[config.mk]
export PLATFORM = asap7
export DESIGN_NAME = execute_hazard_controller
export DESIGN_NICKNAME = d
export VERILOG_FILES = /design/src/rtl/execute_hazard_controller.sv
export SDC_FILE = /design/constraint.sdc
export NUM_CORES = 1
export LEC_CHECK = 0
export BUFFER_PORTS_ARGS = -buffer_cell BUFx2_ASAP7_75t_R
export CELL_PAD_IN_SITES_DETAIL_PLACEMENT = 0
export CELL_PAD_IN_SITES_GLOBAL_PLACEMENT = 1
export CORE_ASPECT_RATIO = 1.1
export CORE_UTILIZATION = 44
export CORNER = BC
export CTS_CLUSTER_SIZE = 28
export DETAILED_ROUTE_END_ITERATION = 8
export PLACE_DENSITY = 0.95
export SKIP_CTS_REPAIR_TIMING = 1
export SYNTH_ARGS = -nofsm -noshare
export SYNTH_HDL_FRONTEND = slang
export SYNTH_SLANG_ARGS = --single-unit
[constraint.sdc]
# times in ps, capacitances in fF
create_clock -name clk -period 393 [get_ports clk]
set_input_delay 58.95 -clock clk [delete_from_list [all_inputs] [get_ports clk]]
set_output_delay 58.95 -clock clk [all_outputs]
set_load 2 [all_outputs]
[src/rtl/execute_hazard_controller.sv]
// Purpose : execute-stage hazard control. Forwarding selects, load-use bubble, wrong-path flush after redirect.
// Latency : outputs are combinational from state, scoreboard and decode inputs; forwarding selects take effect the same cycle.
// Backpres: one-cycle stallFetch/stallDecode on load-use. A flush never stalls fetch, it only bubbles execute.
//
// Ports:
//   clk, reset                 clock and synchronous active-high reset
//   idValid, idOpcode          decode-stage instruction valid and opcode
//   idRs1, idRs2, idRd         decode-stage register indices
//   pcWriteEnable              execute-stage PC redirect (taken branch, jal, jalr)
//   stallFetch, stallDecode    hold PC/fetch register and decode register
//   hazard                     inject a bubble into execute this cycle
//   forward0Sel, forward1Sel   operand source: 0 regfile, 1 execute ALU result, 2 writeback data
//   flushActive                redirect squash window in progress
module execute_hazard_controller #(
   parameter int RegAddrWidth = 5,
   parameter int FlushCycles  = 2
) (
   input  logic                    clk,
   input  logic                    reset,
   input  logic                    idValid,
   input  logic [6:0]              idOpcode,
   input  logic [RegAddrWidth-1:0] idRs1,
   input  logic [RegAddrWidth-1:0] idRs2,
   input  logic [RegAddrWidth-1:0] idRd,
   input  logic                    pcWriteEnable,
   output logic                    stallFetch,
   output logic                    stallDecode,
   output logic                    hazard,
   output logic [1:0]              forward0Sel,
   output logic [1:0]              forward1Sel,
   output logic                    flushActive
);

   localparam logic [6:0] OpR      = 7'b0110011;
   localparam logic [6:0] OpImm    = 7'b0010011;
   localparam logic [6:0] OpLoad   = 7'b0000011;
   localparam logic [6:0] OpStore  = 7'b0100011;
   localparam logic [6:0] OpBranch = 7'b1100011;
   localparam logic [6:0] OpJal    = 7'b1101111;
   localparam logic [6:0] OpJalr   = 7'b1100111;
   localparam logic [6:0] OpLui    = 7'b0110111;
   localparam logic [6:0] OpAuipc  = 7'b0010111;

   localparam logic [1:0] CntReload = 2'(FlushCycles - 1);

   typedef enum logic [1:0] {
      ST_RUN,
      ST_STALL,   // cycle after a load-use bubble: the held instruction replays
      ST_FLUSH
   } state_t;

   typedef struct packed {
      logic                    vld;
      logic [RegAddrWidth-1:0] rd;
      logic                    is_load;
   } sb_entry_t;

   state_t    state_q, state_d;
   logic [1:0] cnt_q, cnt_d;
   sb_entry_t ex_q, ex_d;
   sb_entry_t wb_q;

   // ---------------- opcode class ----------------
   logic writes_rd, reads_rs1, reads_rs2, is_load;

   always_comb begin
      writes_rd = 1'b0;
      reads_rs1 = 1'b0;
      reads_rs2 = 1'b0;
      is_load   = 1'b0;
      case (idOpcode)
         OpR:      begin writes_rd = 1'b1; reads_rs1 = 1'b1; reads_rs2 = 1'b1; end
         OpImm:    begin writes_rd = 1'b1; reads_rs1 = 1'b1; end
         OpLoad:   begin writes_rd = 1'b1; reads_rs1 = 1'b1; is_load = 1'b1; end
         OpStore:  begin reads_rs1 = 1'b1; reads_rs2 = 1'b1; end
         OpBranch: begin reads_rs1 = 1'b1; reads_rs2 = 1'b1; end
         OpJalr:   begin writes_rd = 1'b1; reads_rs1 = 1'b1; end
         OpJal, OpLui, OpAuipc: writes_rd = 1'b1;
         default:  ;
      endcase
   end

   // ---------------- operand matching ----------------
   // An operand only participates when the instruction is valid, reads it, and it is not x0.
   logic use_rs1, use_rs2;
   logic ex_hit1, ex_hit2, wb_hit1, wb_hit2;
   logic load_use;

   assign use_rs1 = idValid && reads_rs1 && (idRs1 != '0);
   assign use_rs2 = idValid && reads_rs2 && (idRs2 != '0);
   assign ex_hit1 = use_rs1 && ex_q.vld && (ex_q.rd == idRs1);
   assign ex_hit2 = use_rs2 && ex_q.vld && (ex_q.rd == idRs2);
   assign wb_hit1 = use_rs1 && wb_q.vld && (wb_q.rd == idRs1);
   assign wb_hit2 = use_rs2 && wb_q.vld && (wb_q.rd == idRs2);

   // A load in execute has no result yet, so it cannot forward and must bubble its consumer.
   assign load_use = (ex_hit1 || ex_hit2) && ex_q.is_load;

   logic [1:0] fwd0_raw, fwd1_raw;

   always_comb begin
      fwd0_raw = 2'd0;
      fwd1_raw = 2'd0;
      if (ex_hit1 && !ex_q.is_load) fwd0_raw = 2'd1;
      else if (wb_hit1)             fwd0_raw = 2'd2;
      if (ex_hit2 && !ex_q.is_load) fwd1_raw = 2'd1;
      else if (wb_hit2)             fwd1_raw = 2'd2;
   end

   // ---------------- control ----------------
   logic in_flush, load_stall;

   assign in_flush   = (state_q == ST_FLUSH);
   // A redirect in the same cycle makes the consumer wrong-path, so the bubble is dropped.
   assign load_stall = !in_flush && load_use && !pcWriteEnable;

   always_comb begin
      state_d = state_q;
      cnt_d   = cnt_q;
      unique case (state_q)
         ST_RUN, ST_STALL: begin
            if (pcWriteEnable) begin
               state_d = ST_FLUSH;
               cnt_d   = CntReload;
            end else if (load_stall) begin
               state_d = ST_STALL;
            end else begin
               state_d = ST_RUN;
            end
         end
         ST_FLUSH: begin
            if (pcWriteEnable) begin
               cnt_d = CntReload;
            end else if (cnt_q == 2'd0) begin
               state_d = ST_RUN;
            end else begin
               cnt_d = cnt_q - 2'd1;
            end
         end
         default: begin
            state_d = ST_RUN;
            cnt_d   = 2'd0;
         end
      endcase
   end

   // Decode instruction enters the scoreboard unless bubbled or squashed.
   always_comb begin
      ex_d = '0;
      if (!load_stall && !in_flush) begin
         ex_d.vld     = idValid && writes_rd && (idRd != '0);
         ex_d.rd      = idRd;
         ex_d.is_load = is_load;
      end
   end

   always_ff @(posedge clk) begin
      if (reset) begin
         state_q <= ST_RUN;
         cnt_q   <= 2'd0;
         ex_q    <= '0;
         wb_q    <= '0;
      end else begin
         state_q <= state_d;
         cnt_q   <= cnt_d;
         ex_q    <= ex_d;
         wb_q    <= ex_q;
      end
   end

   // ---------------- outputs ----------------
   // Gated with reset so outputs are quiet during reset regardless of prior state.
   assign stallFetch  = !reset && load_stall;
   assign stallDecode = !reset && load_stall;
   assign hazard      = !reset && (load_stall || in_flush);
   assign flushActive = !reset && in_flush;
   assign forward0Sel = (reset || hazard) ? 2'd0 : fwd0_raw;
   assign forward1Sel = (reset || hazard) ? 2'd0 : fwd1_raw;

endmodule

==> results of run 1 <==
[worst reg2reg max path, stage by stage (launching register included)]
cell                  delay, ps
DFFHQNx1_ASAP7_75t_R         54
XOR2x1_ASAP7_75t_R           23
AND4x1_ASAP7_75t_R           19
AND2x4_ASAP7_75t_R           18
AOI22x1_ASAP7_75t_R          32
OA211x2_ASAP7_75t_R          33
[cell usage in the layout (no fill, tap or decap), types with 4 or more instances in the layout]
cell type	n
NOR2x1_ASAP7_75t_R	11
DFFHQNx1_ASAP7_75t_R	17
OA21x2_ASAP7_75t_R	9
AO21x1_ASAP7_75t_R	6
INVx1_ASAP7_75t_R	10
NAND2x1_ASAP7_75t_R	5
AND3x1_ASAP7_75t_R	7
BUFx2_ASAP7_75t_R	36
XOR2x1_ASAP7_75t_R	4
AND5x1_ASAP7_75t_R	4
XOR2x2_ASAP7_75t_R	12
OA211x2_ASAP7_75t_R	5
OR3x1_ASAP7_75t_R	4
[per-stage QoR]
stage	hold slack [ps]	std cells	total power, W	setup slack (ps)	util [%]
finish	42.6	204	0.000153	107	56.5
global route	42.9	204	0.000157	99.3	56.5
CTS	43.3	204	0.000154	106	56.5
detailed placement	42.8	200	0.000107	119	55.2
global placement	42.5	200	0.000107	122	55.2
floorplan	39.4	127	0.0000962	154	-
[power by group]
group / total [W] / internal [W] / leakage [nW] / switching (W)
Sequential: 0.0000704 / 0.0000670 / 2.76 / 0.00000335
Combinational: 0.0000344 / 0.0000197 / 9.12 / 0.0000147
Clock: 0.0000487 / 0.0000275 / 0.359 / 0.0000212
Total: 0.000153 / 0.000114 / 12.2 / 0.0000392
[sequential cells by signal, indices dropped and copies added (netlist names)]
| signal | flops |
|---|---|
| cnt_q | 2 |
| ex_q | 7 |
| wb_q | 6 |
| state_q | 2 |
[logic make-up after synthesis]
family                    synth area share (%)
AOI/OAI and AO/OA                         17.0
xor gates and xnor gates                  18.7
DFF                                       29.6
buffers and inverters                     5.65
and+or+nand+nor                           29.1
[cell usage after synthesis, drive strengths merged]
master  number
AND2         4
NOR2        11
NOR3         3
AND3         7
OAI21        1
XOR2        16
XNOR2        3
AOI21        2
AOI211       1
AOI22        1
NAND2        5
AND4         4
INV         10
OR4          2
OAI22        1
BUF          6
AO21         6
OR3          5
OA21         9
OR5          3
DFFHQN      17
OA211        5
AND5         4
OR2          1
[routing by layer]
layer | global-route usage, % | share of wire (%) | vias to the layer above
M7 | 0 | 0 | -
M4 | 2.05 | 7.4 | 23
M5 | 3.46 | 7.4 | 0
M6 | 0 | 0 | 0
M3 | 12.7 | 48 | 61
M1 | - | - | 499
M2 | 12.6 | 36 | 666
[worst paths after layout]
check / depth (start not counted) / startpoint / slack (ps) / end
max: 6 / ex_q[1]$_SDFF_PP0_ / 107 / forward0Sel[1]
min: 1 / ex_q[6]$_SDFF_PP0_ / 43 / wb_q[6]$_SDFF_PP0_
max reg2reg: 5 / ex_q[1]$_SDFF_PP0_ / 207 / ex_q[6]$_SDFF_PP0_
min reg2reg: 1 / ex_q[6]$_SDFF_PP0_ / 43 / wb_q[6]$_SDFF_PP0_
[cell type report]
class | count | area [sq um]
fillers | 184 | 15.8
multi-input cells | 94 | 10.9
flip-flops and latches | 17 | 4.96
repair buffers | 33 | 2.41
well taps | 46 | 1.34
clock buffers | 4 | 0.452
inverters | 10 | 0.437
==> summary by stage, run 1 <==
Outcome
The flow ran to the end, and the final reports show no timing, DRC or antenna violations.

GRT
The via count of the first global-routing pass is ~1.3k. Across every metal layer, demand over resource in global routing totals 6.30%. The first global-routing pass estimated 531 microns of wire. The total congestion overflow after global routing is 0. The largest net degree at the start of global routing is 13.

Clock tree
The maximum level of the CTS H-tree is 1. The clock-pin slew reported for the worst setup and hold paths after clock tree synthesis is 22 ps. The clock net in this run drives a total of 17 sinks.

The TritonCTS clock tree is built. The clock tree buffer depth is 2. The tree is rooted in a BUFx2_ASAP7_75t_R.

The TritonCTS buffer count is 3. The clock reaches the later pin of the worst-skew pair after around 33 ps.

Power
Power spread over the standard cell area amounts to approximately 7500 nW/um^2. In this run the static leakage power is between 10 and 15 nW. The worst-case IR drop observed on VDD is 0.00403 V.

Timing
After layout, the worst path uses 72.8% of the clock period. The minimum clock period is 286 ps. The final max-slew violation count is 0.

The achievable clock frequency is 3500 MHz. Setup violations remaining at the end of the flow were counted as 0. The number of endpoints with negative hold slack in the final report is 0. Setup repair after global routing left no endpoint under its margin. The worst pin sits at a relative slew slack of 78.4%. The final setup TNS is 0 ps. The clock skew after layout is 2.14 ps.

For the pin with the worst max-slew slack, the measured transition is 69.2 ps.

Detailed routing
Summed over all nets, wire length on M4 after detailed routing comes to 24 microns. Using the TritonRoute via totals, the vias-per-cell ratio works out to 6.12. The pre-antenna-repair detailed-routing pass consisted of 2 iterations. After detailed routing, the average wire length per cell comes to roughly 1.6 microns. The initial detailed-routing violation count is 15. The detailed router put a total of 118 microns of wire on M2. Wire segments on M3 add up to about 160 microns in the final route.

Detailed routing inserted a total of 1,249 vias. The total length of routed wires is 324 microns. In the routed design, unresolved DRC markers number 0.

The number of antenna-violating nets in the routed design is 0.

Worst setup path
The worst setup path is of the reg -> out kind. The cell with the largest stage delay on the worst path is DFFHQNx1_ASAP7_75t_R. The sum of buffers and inverters on the critical path is 1.

The cell family contributing the most delay on the critical path is compound AO/OA/AOI/OAI gates. Walking the worst path, the cells encountered are XOR2x1 -> AND4x1 -> AND2x4 -> AOI22x1 -> OA211x2 -> BUFx2. The worst stage delay on the critical path is about 55 ps. The data arrival time at the worst-slack endpoint is 227 ps. The category of the worst setup path capture point is an output pin. STA puts the critical path data required time at 334 ps. In this run the worst path has a maximum fanout of 12.

STA classifies the critical path startpoint as a register.

Min path
The worst hold path class is reg -> reg.

Synthesis
The average instance in the mapped netlist occupies 0.132 sq um. The netlist uses 30 different library cells. For this run, the number of Yosys warnings is 1. In the post-synthesis netlist, the biggest area contributors are DFFHQNx1_ASAP7_75t_R (30%), XOR2x2_ASAP7_75t_R (11%), NOR2x1_ASAP7_75t_R (5.7%), OA21x2_ASAP7_75t_R (5.5%), XOR2x1_ASAP7_75t_R (4.2%). The largest total area in the synthesized netlist belongs to DFFHQNx1_ASAP7_75t_R. The post-synthesis sequential element count is 17. Synthesis produced a netlist with a net count of 153. The post-synthesis sequential area ratio is 29.6%. The proportion of netlist area held by the largest area contributor is between 20% and 30%. The cell area after technology mapping is 16.8 sq um. The instance count of the mapped netlist is ~130.

Die
The floorplan has 23 rows. The initial utilization of the core area, before any placement, comes to 46.3%. 34 I/O pins were placed.

The floorplan core area is 36.2 sq um. The die width is 7.89 microns. From bottom edge to top edge, the die measures 8.47 microns. The floorplan step defined a die boundary enclosing 66.8 sq um.

Job
The number of max-cap violations is 0.

Finish
After the last flow step, the layout net total stands at 185. The share of final-layout standard cells stronger than drive strength 1 is between 40% and 50%. After routing the design area is around 20 sq um. The area added between synthesis and finish is 22.0%. The diode insertion count for antenna repair is 0.

Placement
Once detailed placement completed, the half-perimeter wirelength came to ~280 microns. The area of placed instances is 20.0 sq um. The final RePlAce weighted congestion is 0.480. Buffers placed on the I/O ports in this run total 33.
(Power assumes the default switching activity.)
==> run 2: changes to the inputs <==
--- a/config.mk
+++ b/config.mk
@@ -9,11 +9,11 @@
 export CELL_PAD_IN_SITES_DETAIL_PLACEMENT = 0
 export CELL_PAD_IN_SITES_GLOBAL_PLACEMENT = 1
 export CORE_ASPECT_RATIO = 1.1
-export CORE_UTILIZATION = 44
+export CORE_UTILIZATION = 41
 export CORNER = BC
 export CTS_CLUSTER_SIZE = 28
 export DETAILED_ROUTE_END_ITERATION = 8
-export PLACE_DENSITY = 0.95
+export PLACE_DENSITY = 0.92
 export SKIP_CTS_REPAIR_TIMING = 1
 export SYNTH_ARGS = -nofsm -noshare
 export SYNTH_HDL_FRONTEND = slang
==> constraint.sdc (replaced) <==
# times in ps, capacitances in fF
create_clock -name clk -period 300 [get_ports clk]
set_input_delay 45 -clock clk [delete_from_list [all_inputs] [get_ports clk]]
set_output_delay 45 -clock clk [all_outputs]
set_load 2 [all_outputs]
==> summary by stage, run 2 (synthesis results as in run 1) <==
Outcome
The run finished with clean final reports.

Finish
The count of nets after finishing is between 150 and 200. The number of antenna diodes in the final layout is 0. The library cell used most frequently in the layout, excluding fill and tap cells, is BUFx2_ASAP7_75t_R. The top cell types in the final layout, fill and taps aside, are BUFx2_ASAP7_75t_R (36), DFFHQNx1_ASAP7_75t_R (17), XOR2x2_ASAP7_75t_R (12). The largest registers in the layout are ex_q x7, wb_q x6.

The sequential cell area in the final layout is 4.96 sq um. The largest register by flop count is ex_q. The flip-flop count of the largest register, all copies and words added is 7. Counting the fill cells in the layout gives a little over 200.

The share of final-layout standard cells stronger than drive strength 1 is 44.9%. The multi-input combinational cells in the finished layout cover a total of 10.9 sq um. Compared with the post-synthesis result, the final layout area differs by 22.3%.

Power
The overall power after layout is 0.000201 W. In this run the power density over the cells is 9780 nW/um^2. The largest vdd supply drop is 0.00202 V. Summed over all cells, the static leakage comes to 12.2 nW.

Job
The tool flagged a number of max-cap violations equal to 0.

Clock tree
The TritonCTS buffer count is 3. TritonCTS built the clock tree. The later pin in the worst-skew pair is clocked with a latency of between 30 and 40 ps. The TritonCTS sink count is 17. The root buffer cell is BUFx2_ASAP7_75t_R. In this run the number of H-tree levels came out at 1.

The clock tree buffer depth is 2. Clock-pin slew was measured on the worst setup and hold paths at 23 ps.

Die
Once the floorplan was initialized, standard cells occupied 42.8% of the core. The height of the die is 8.71 microns. The floorplan core area is 39.2 sq um.

The top-level port count is 34. The die width is 8.10 microns. The standard-cell row count is 24. The die covers 70.5 sq um.

Detailed routing
The number of remaining DRC errors is 0. Detailed routing placed a total of 159 microns of wire on M3. The initial detailed-routing violation count is 25.

The detailed-route vias per instance is roughly 6. The detail route stage leaves a number of antenna-violating nets equal to 0. After detailed routing, the total wire length is ~330 microns. After detailed routing, the wire length on M2 is 116 microns.

The number of search-and-repair iterations in the first detailed-routing pass is 4. The M4 layer wire length in the routed design is 27 microns. In this run the top signal layer used is M5. The final route contains 1,247 vias.

The average wire length per cell after detail routing is approximately 1.6 microns.

Worst setup path
Data on the critical path is required at its endpoint by 255 ps. The classification of the worst setup path is reg -> out. The category of the worst setup path capture point is an output pin. Measured in cells, the most critical reg-to-reg path has a length of 5. Data arrives at the worst endpoint at 226 ps. The startpoint type of the worst setup path is a register.

The maximum fanout along the worst path is 12.

Min path
Counting instances, the worst hold path has a depth of 2. The worst hold path class is in -> reg.

Placement
The final RePlAce weighted congestion is 0.490. Input and output buffers added on the ports amount to 33. The total half-perimeter wirelength after legalization and detailed placement is around 290 microns.

GRT
The first-pass GRT wire length is 531 microns. The aggregate global-route resource usage is 5.81%. The total overflow left after global routing is 0. The via count of the first global-routing pass is 1,203. Entering global routing, the biggest net connects 13 pins.

Timing
The clock arrives with 3.20 ps of skew. Headroom to the max-slew limit came out at 79.5%. Setup repair after global routing left no endpoint under its margin. The number of endpoints with negative hold slack in the final report was 0. The minimum clock period is 271 ps. The final max-slew violation count is 0. Adding up every negative setup slack in the final design gives 0 ps. Of the available clock period, the critical path in the final layout requires 90.2%. For the pin with the worst max-slew slack, the measured transition is 65.5 ps. The number of setup violations in the final report is 0.

The achievable clock frequency is 3690 MHz.
run 2: cell counts in the layout (fill, tap and decap cells not counted):
Identical to the previous run, type by type.
run 2: path summary, 6_finish.rpt:
path / end / slack (ps) / start
max: forward1Sel[1] / 29 / ex_q[3]$_SDFF_PP0_
min: wb_q[6]$_SDFF_PP0_ / 28 / reset
max reg2reg: ex_q[1]$_SDFF_PP0_ / 117 / ex_q[3]$_SDFF_PP0_
min reg2reg: wb_q[6]$_SDFF_PP0_ / 45 / ex_q[6]$_SDFF_PP0_
run 2: final cells by class:
class                           count  area share, %
Clock buffer                        4           2.20
Sequential cell                    17           24.2
Inverter                           10           2.13
Timing Repair Buffer               33           11.7
Tap cell                           48           6.82
Multi-Input combinational cell     94           52.9
run 2: where the power goes:
part	total [W]	switching [W]	leakage, nW	internal (W)
clock	0.0000631	0.0000272	0.359	0.0000359
combinational	0.0000450	0.0000192	9.12	0.0000258
sequential	0.0000924	0.00000452	2.76	0.0000879
total	0.000201	0.0000509	12.2	0.000150
run 2: critical path, cell delays in order (launching register included):
cell	delay [ps]
DFFHQNx1_ASAP7_75t_R	53
XOR2x2_ASAP7_75t_R	28
NAND2x1_ASAP7_75t_R	13
NOR3x1_ASAP7_75t_R	17
AOI22x1_ASAP7_75t_R	35
OA211x2_ASAP7_75t_R	30
BUFx2_ASAP7_75t_R	15
run 2: stage by stage:
stage	area, sq um	setup slack, ps	cells	hold slack (ps)	util (%)
floorplan	16.8	85.6	127	39.4	-
global placement	20.1	57.0	202	42.7	51.2
detailed placement	20.1	55.3	202	43.6	51.2
CTS	20.5	29.1	206	28.7	52.3
global route	20.5	20.3	206	28.0	52.3
finish	20.5	29.3	206	28.3	52.3
run 2: routing by layer:
| layer | vias to the layer above | track usage, % |
|---|---|---|
| M4 | 26 | 1.57 |
| M3 | 87 | 11.6 |
| M7 | - | 0 |
| M1 | 501 | - |
| M2 | 633 | 12.0 |
| M5 | 0 | 3.17 |
| M6 | 0 | 0 |
==> run 3: changes to the inputs <==
--- a/config.mk
+++ b/config.mk
@@ -5,15 +5,17 @@
 export SDC_FILE = /design/constraint.sdc
 export NUM_CORES = 1
 export LEC_CHECK = 0
-export BUFFER_PORTS_ARGS = -buffer_cell BUFx2_ASAP7_75t_R
+export CAP_MARGIN = 0
 export CELL_PAD_IN_SITES_DETAIL_PLACEMENT = 0
 export CELL_PAD_IN_SITES_GLOBAL_PLACEMENT = 1
 export CORE_ASPECT_RATIO = 1.1
-export CORE_UTILIZATION = 41
+export CORE_UTILIZATION = 45
 export CORNER = BC
 export CTS_CLUSTER_SIZE = 28
 export DETAILED_ROUTE_END_ITERATION = 8
-export PLACE_DENSITY = 0.92
+export DONT_BUFFER_PORTS = 1
+export PLACE_DENSITY = 0.88
+export REMOVE_ABC_BUFFERS = 1
 export SKIP_CTS_REPAIR_TIMING = 1
 export SYNTH_ARGS = -nofsm -noshare
 export SYNTH_HDL_FRONTEND = slang
==> summary by stage, run 3 (synthesis results as in run 1) <==
Job
Across the run, the number of max-cap violations was 0.

Detailed routing
After detailed routing, the average wire length per cell comes to 1.89 microns. After detailed routing, the number of remaining DRC violations is 0. In this run, the number of DRC markers left after iteration 0 of detailed routing was 23. After detailed routing, the wire length on M2 is 100 microns. Using the TritonRoute via totals, the vias-per-cell ratio works out to 6.65. The M4 layer wire length in the routed design is approximately 42 microns. The total via count after detailed routing is 1,138. Before antenna repair, the detailed router went through 2 iterations. The final layout contains routed wiring with a total length of about 320 microns. The count of nets left with antenna violations once routing finished came out at 0. The total M3 wirelength after detailed routing is 158 microns.

Finish
In the final layout, the registers with the most flip-flops are ex_q x7, wb_q x6. The count of nets after finishing is 152. At the end of the flow the core is filled with cells to about half.

In the layout the commonest cells are DFFHQNx1_ASAP7_75t_R (17), XOR2x2_ASAP7_75t_R (12), NOR2x1_ASAP7_75t_R (11). The library cell used most frequently in the layout, excluding fill and tap cells, is DFFHQNx1_ASAP7_75t_R. Compared with the post-synthesis result, the final layout area differs by 7.65%. The flip-flop count of the largest register, all copies and words added is 7. Summing all multi-input logic gate instances after layout gives 10.9 sq um.

The total of fill cells in the finished design is 178. The share of final-layout standard cells stronger than drive strength 1 is about 30%. Registers take 4.96 sq um. The largest register by flop count is ex_q. The diode insertion count for antenna repair is 0.

The post-route standard cell area excluding fillers is roughly 18 sq um.

Timing
Setup repair after global routing left no endpoint under its margin. The worst path in the final design needs a cycle of 259 ps, including I/O delays and setup. The final max-slew violation count came to 0. The slew at the pin with the worst max-slew slack is 70.4 ps. The achievable clock frequency is 3870 MHz. The worst-case headroom to the max-slew limit is 78.0%. The final critical-path share of the clock period is 86.2%. The worst hold margin is 4.58 ps. Setup violations remaining at the end of the flow were counted as 0. Between clock sinks in the finished design, the worst skew comes to 2.21 ps. The final setup TNS is 0 ps. The number of endpoints with negative hold slack in the final report is 0.

Worst setup path
The data required time of the worst path is about 260 ps. The maximum fanout along the worst path is 12. The worst register-to-register path has a depth of 5. The setup slack of the most critical reg-to-reg path is 115 ps. STA classifies the critical path startpoint as a register. The critical path is of the reg -> out type. The worst register-to-register path begins at ex_q[3]$_SDFF_PP0_. Data on the critical path arrives at its endpoint at 214 ps. STA classifies the critical path endpoint as an output pin. In this run the critical register-to-register path is captured at ex_q[6]$_SDFF_PP0_.

GRT
The first-pass GRT wire length is 518 microns. The via count of the first global-routing pass came to 1,132. For this run, the total global-route usage over all layers was measured as under 10%. Entering global routing, the biggest net connects 13 pins. After global routing the overflow that remains totals 0.

Clock tree
The TritonCTS buffer count is 3. Clock latency on the worst-skew pair, taken at its later pin, is approximately 33 ps. The clock-pin slew reported for the worst setup and hold paths after clock tree synthesis is around 23 ps. The root buffer cell is BUFx2_ASAP7_75t_R. TritonCTS built the clock tree. The maximum level of the CTS H-tree is 1.

The clock tree buffer depth is 2. The TritonCTS sink count is 17.

Power
In this run the power density over the cells is 10,400 nW/um^2. Combinational logic burns 16.6% of the power. The register share of total power is 48.9%. Net switching is 23.6% of the power. The clock network is responsible for 34.5% of the overall power.

The switching power of the nets is 0.0000443 W. The cell leakage power is 10.6 nW. The largest vdd supply drop is 0.00709 V. Cell internal power was estimated by the tool at 0.000144 W.

Min path
The path class of the tightest hold or removal check is in -> reg. Along the worst hold path, the cell count comes to 1. The worst-case hold path end point is wb_q[4]$_SDFF_PP0_. The beginning of the worst hold path is reset.

Die
The standard-cell row count is 23. 34 I/O pins were placed. The floorplan step defined a core boundary enclosing about 36 sq um.

The die width is 7.82 microns. The die covers 65.7 sq um. Measured along the y axis, the die boundary spans 8.40 microns. The initial core utilization is between 40% and 50%.

Placement
Input and output buffers added on the ports amount to 0. The HPWL after detailed placement is 272 microns. In this run the cell area measured after placement is 17.6 sq um.

Routability-driven placement finished with a final weighted congestion of approximately 0.50.

Outcome
The flow ran to the end, and the final reports show no timing, DRC or antenna violations.
-- run 3: cell count changes in the layout (fill, tap and decap cells not counted), sizes merged --
cell	previous run	this run
BUF	37	4
-- run 3: how the worst max path moves through the flow --
stage / to / depth (start not counted) / start
after floorplan: forward0Sel[1] / 5 / ex_q[1]$_SDFF_PP0_
after global placement: forward0Sel[1] / 5 / idRs2[4]
after detailed placement: forward1Sel[1] / 5 / idRs2[4]
after CTS: forward1Sel[1] / 5 / ex_q[3]$_SDFF_PP0_
after global routing: forward1Sel[1] / 5 / ex_q[3]$_SDFF_PP0_
final: forward1Sel[1] / 5 / ex_q[3]$_SDFF_PP0_
-- run 3: area by class of cell --
| class | instances | share of cell area (%) |
|---|---|---|
| inverters | 10 | 2.42 |
| clock buffers | 4 | 2.50 |
| flip-flops and latches | 17 | 27.5 |
| multi-input cells | 94 | 60.2 |
| well taps | 46 | 7.43 |
-- run 3: routing by layer --
layer | vias up | global-route usage (%) | part of all wire [%]
M5 | 0 | 2.26 | 6.8
M7 | - | 0 | 0
M4 | 23 | 2.72 | 13
M2 | 592 | 12.4 | 31
M3 | 88 | 13.4 | 49
M1 | 435 | - | -
M6 | 0 | 0 | 0
-- run 3: stage by stage --
stage	setup slack (ps)	cells	total power [W]
6_report	41.4	171	0.000188
5_1_grt	34.8	171	0.000192
4_1_cts	42.4	171	0.000188
3_5_place_dp	80.1	167	0.000127
3_3_place_gp	82.3	167	0.000126
2_1_floorplan	91.1	121	0.000124
-- run 3: power groups by stage --
stage / clock network, W / registers, W / logic (W)
6_report: 0.0000649 / 0.0000920 / 0.0000312
5_1_grt: 0.0000679 / 0.0000923 / 0.0000323
4_1_cts: 0.0000649 / 0.0000920 / 0.0000312
3_5_place_dp: 0 / 0.0000954 / 0.0000312
3_3_place_gp: 0 / 0.0000952 / 0.0000308
2_1_floorplan: 0 / 0.0000950 / 0.0000292
-- run 3: worst max-delay path, cell delays in order (launching register included) --
cell and delay, ps:
DFFHQNx1_ASAP7_75t_R 51, XOR2x2_ASAP7_75t_R 27, NAND2x1_ASAP7_75t_R 14, NOR3x1_ASAP7_75t_R 18, AOI22x1_ASAP7_75t_R 36, OA211x2_ASAP7_75t_R 34
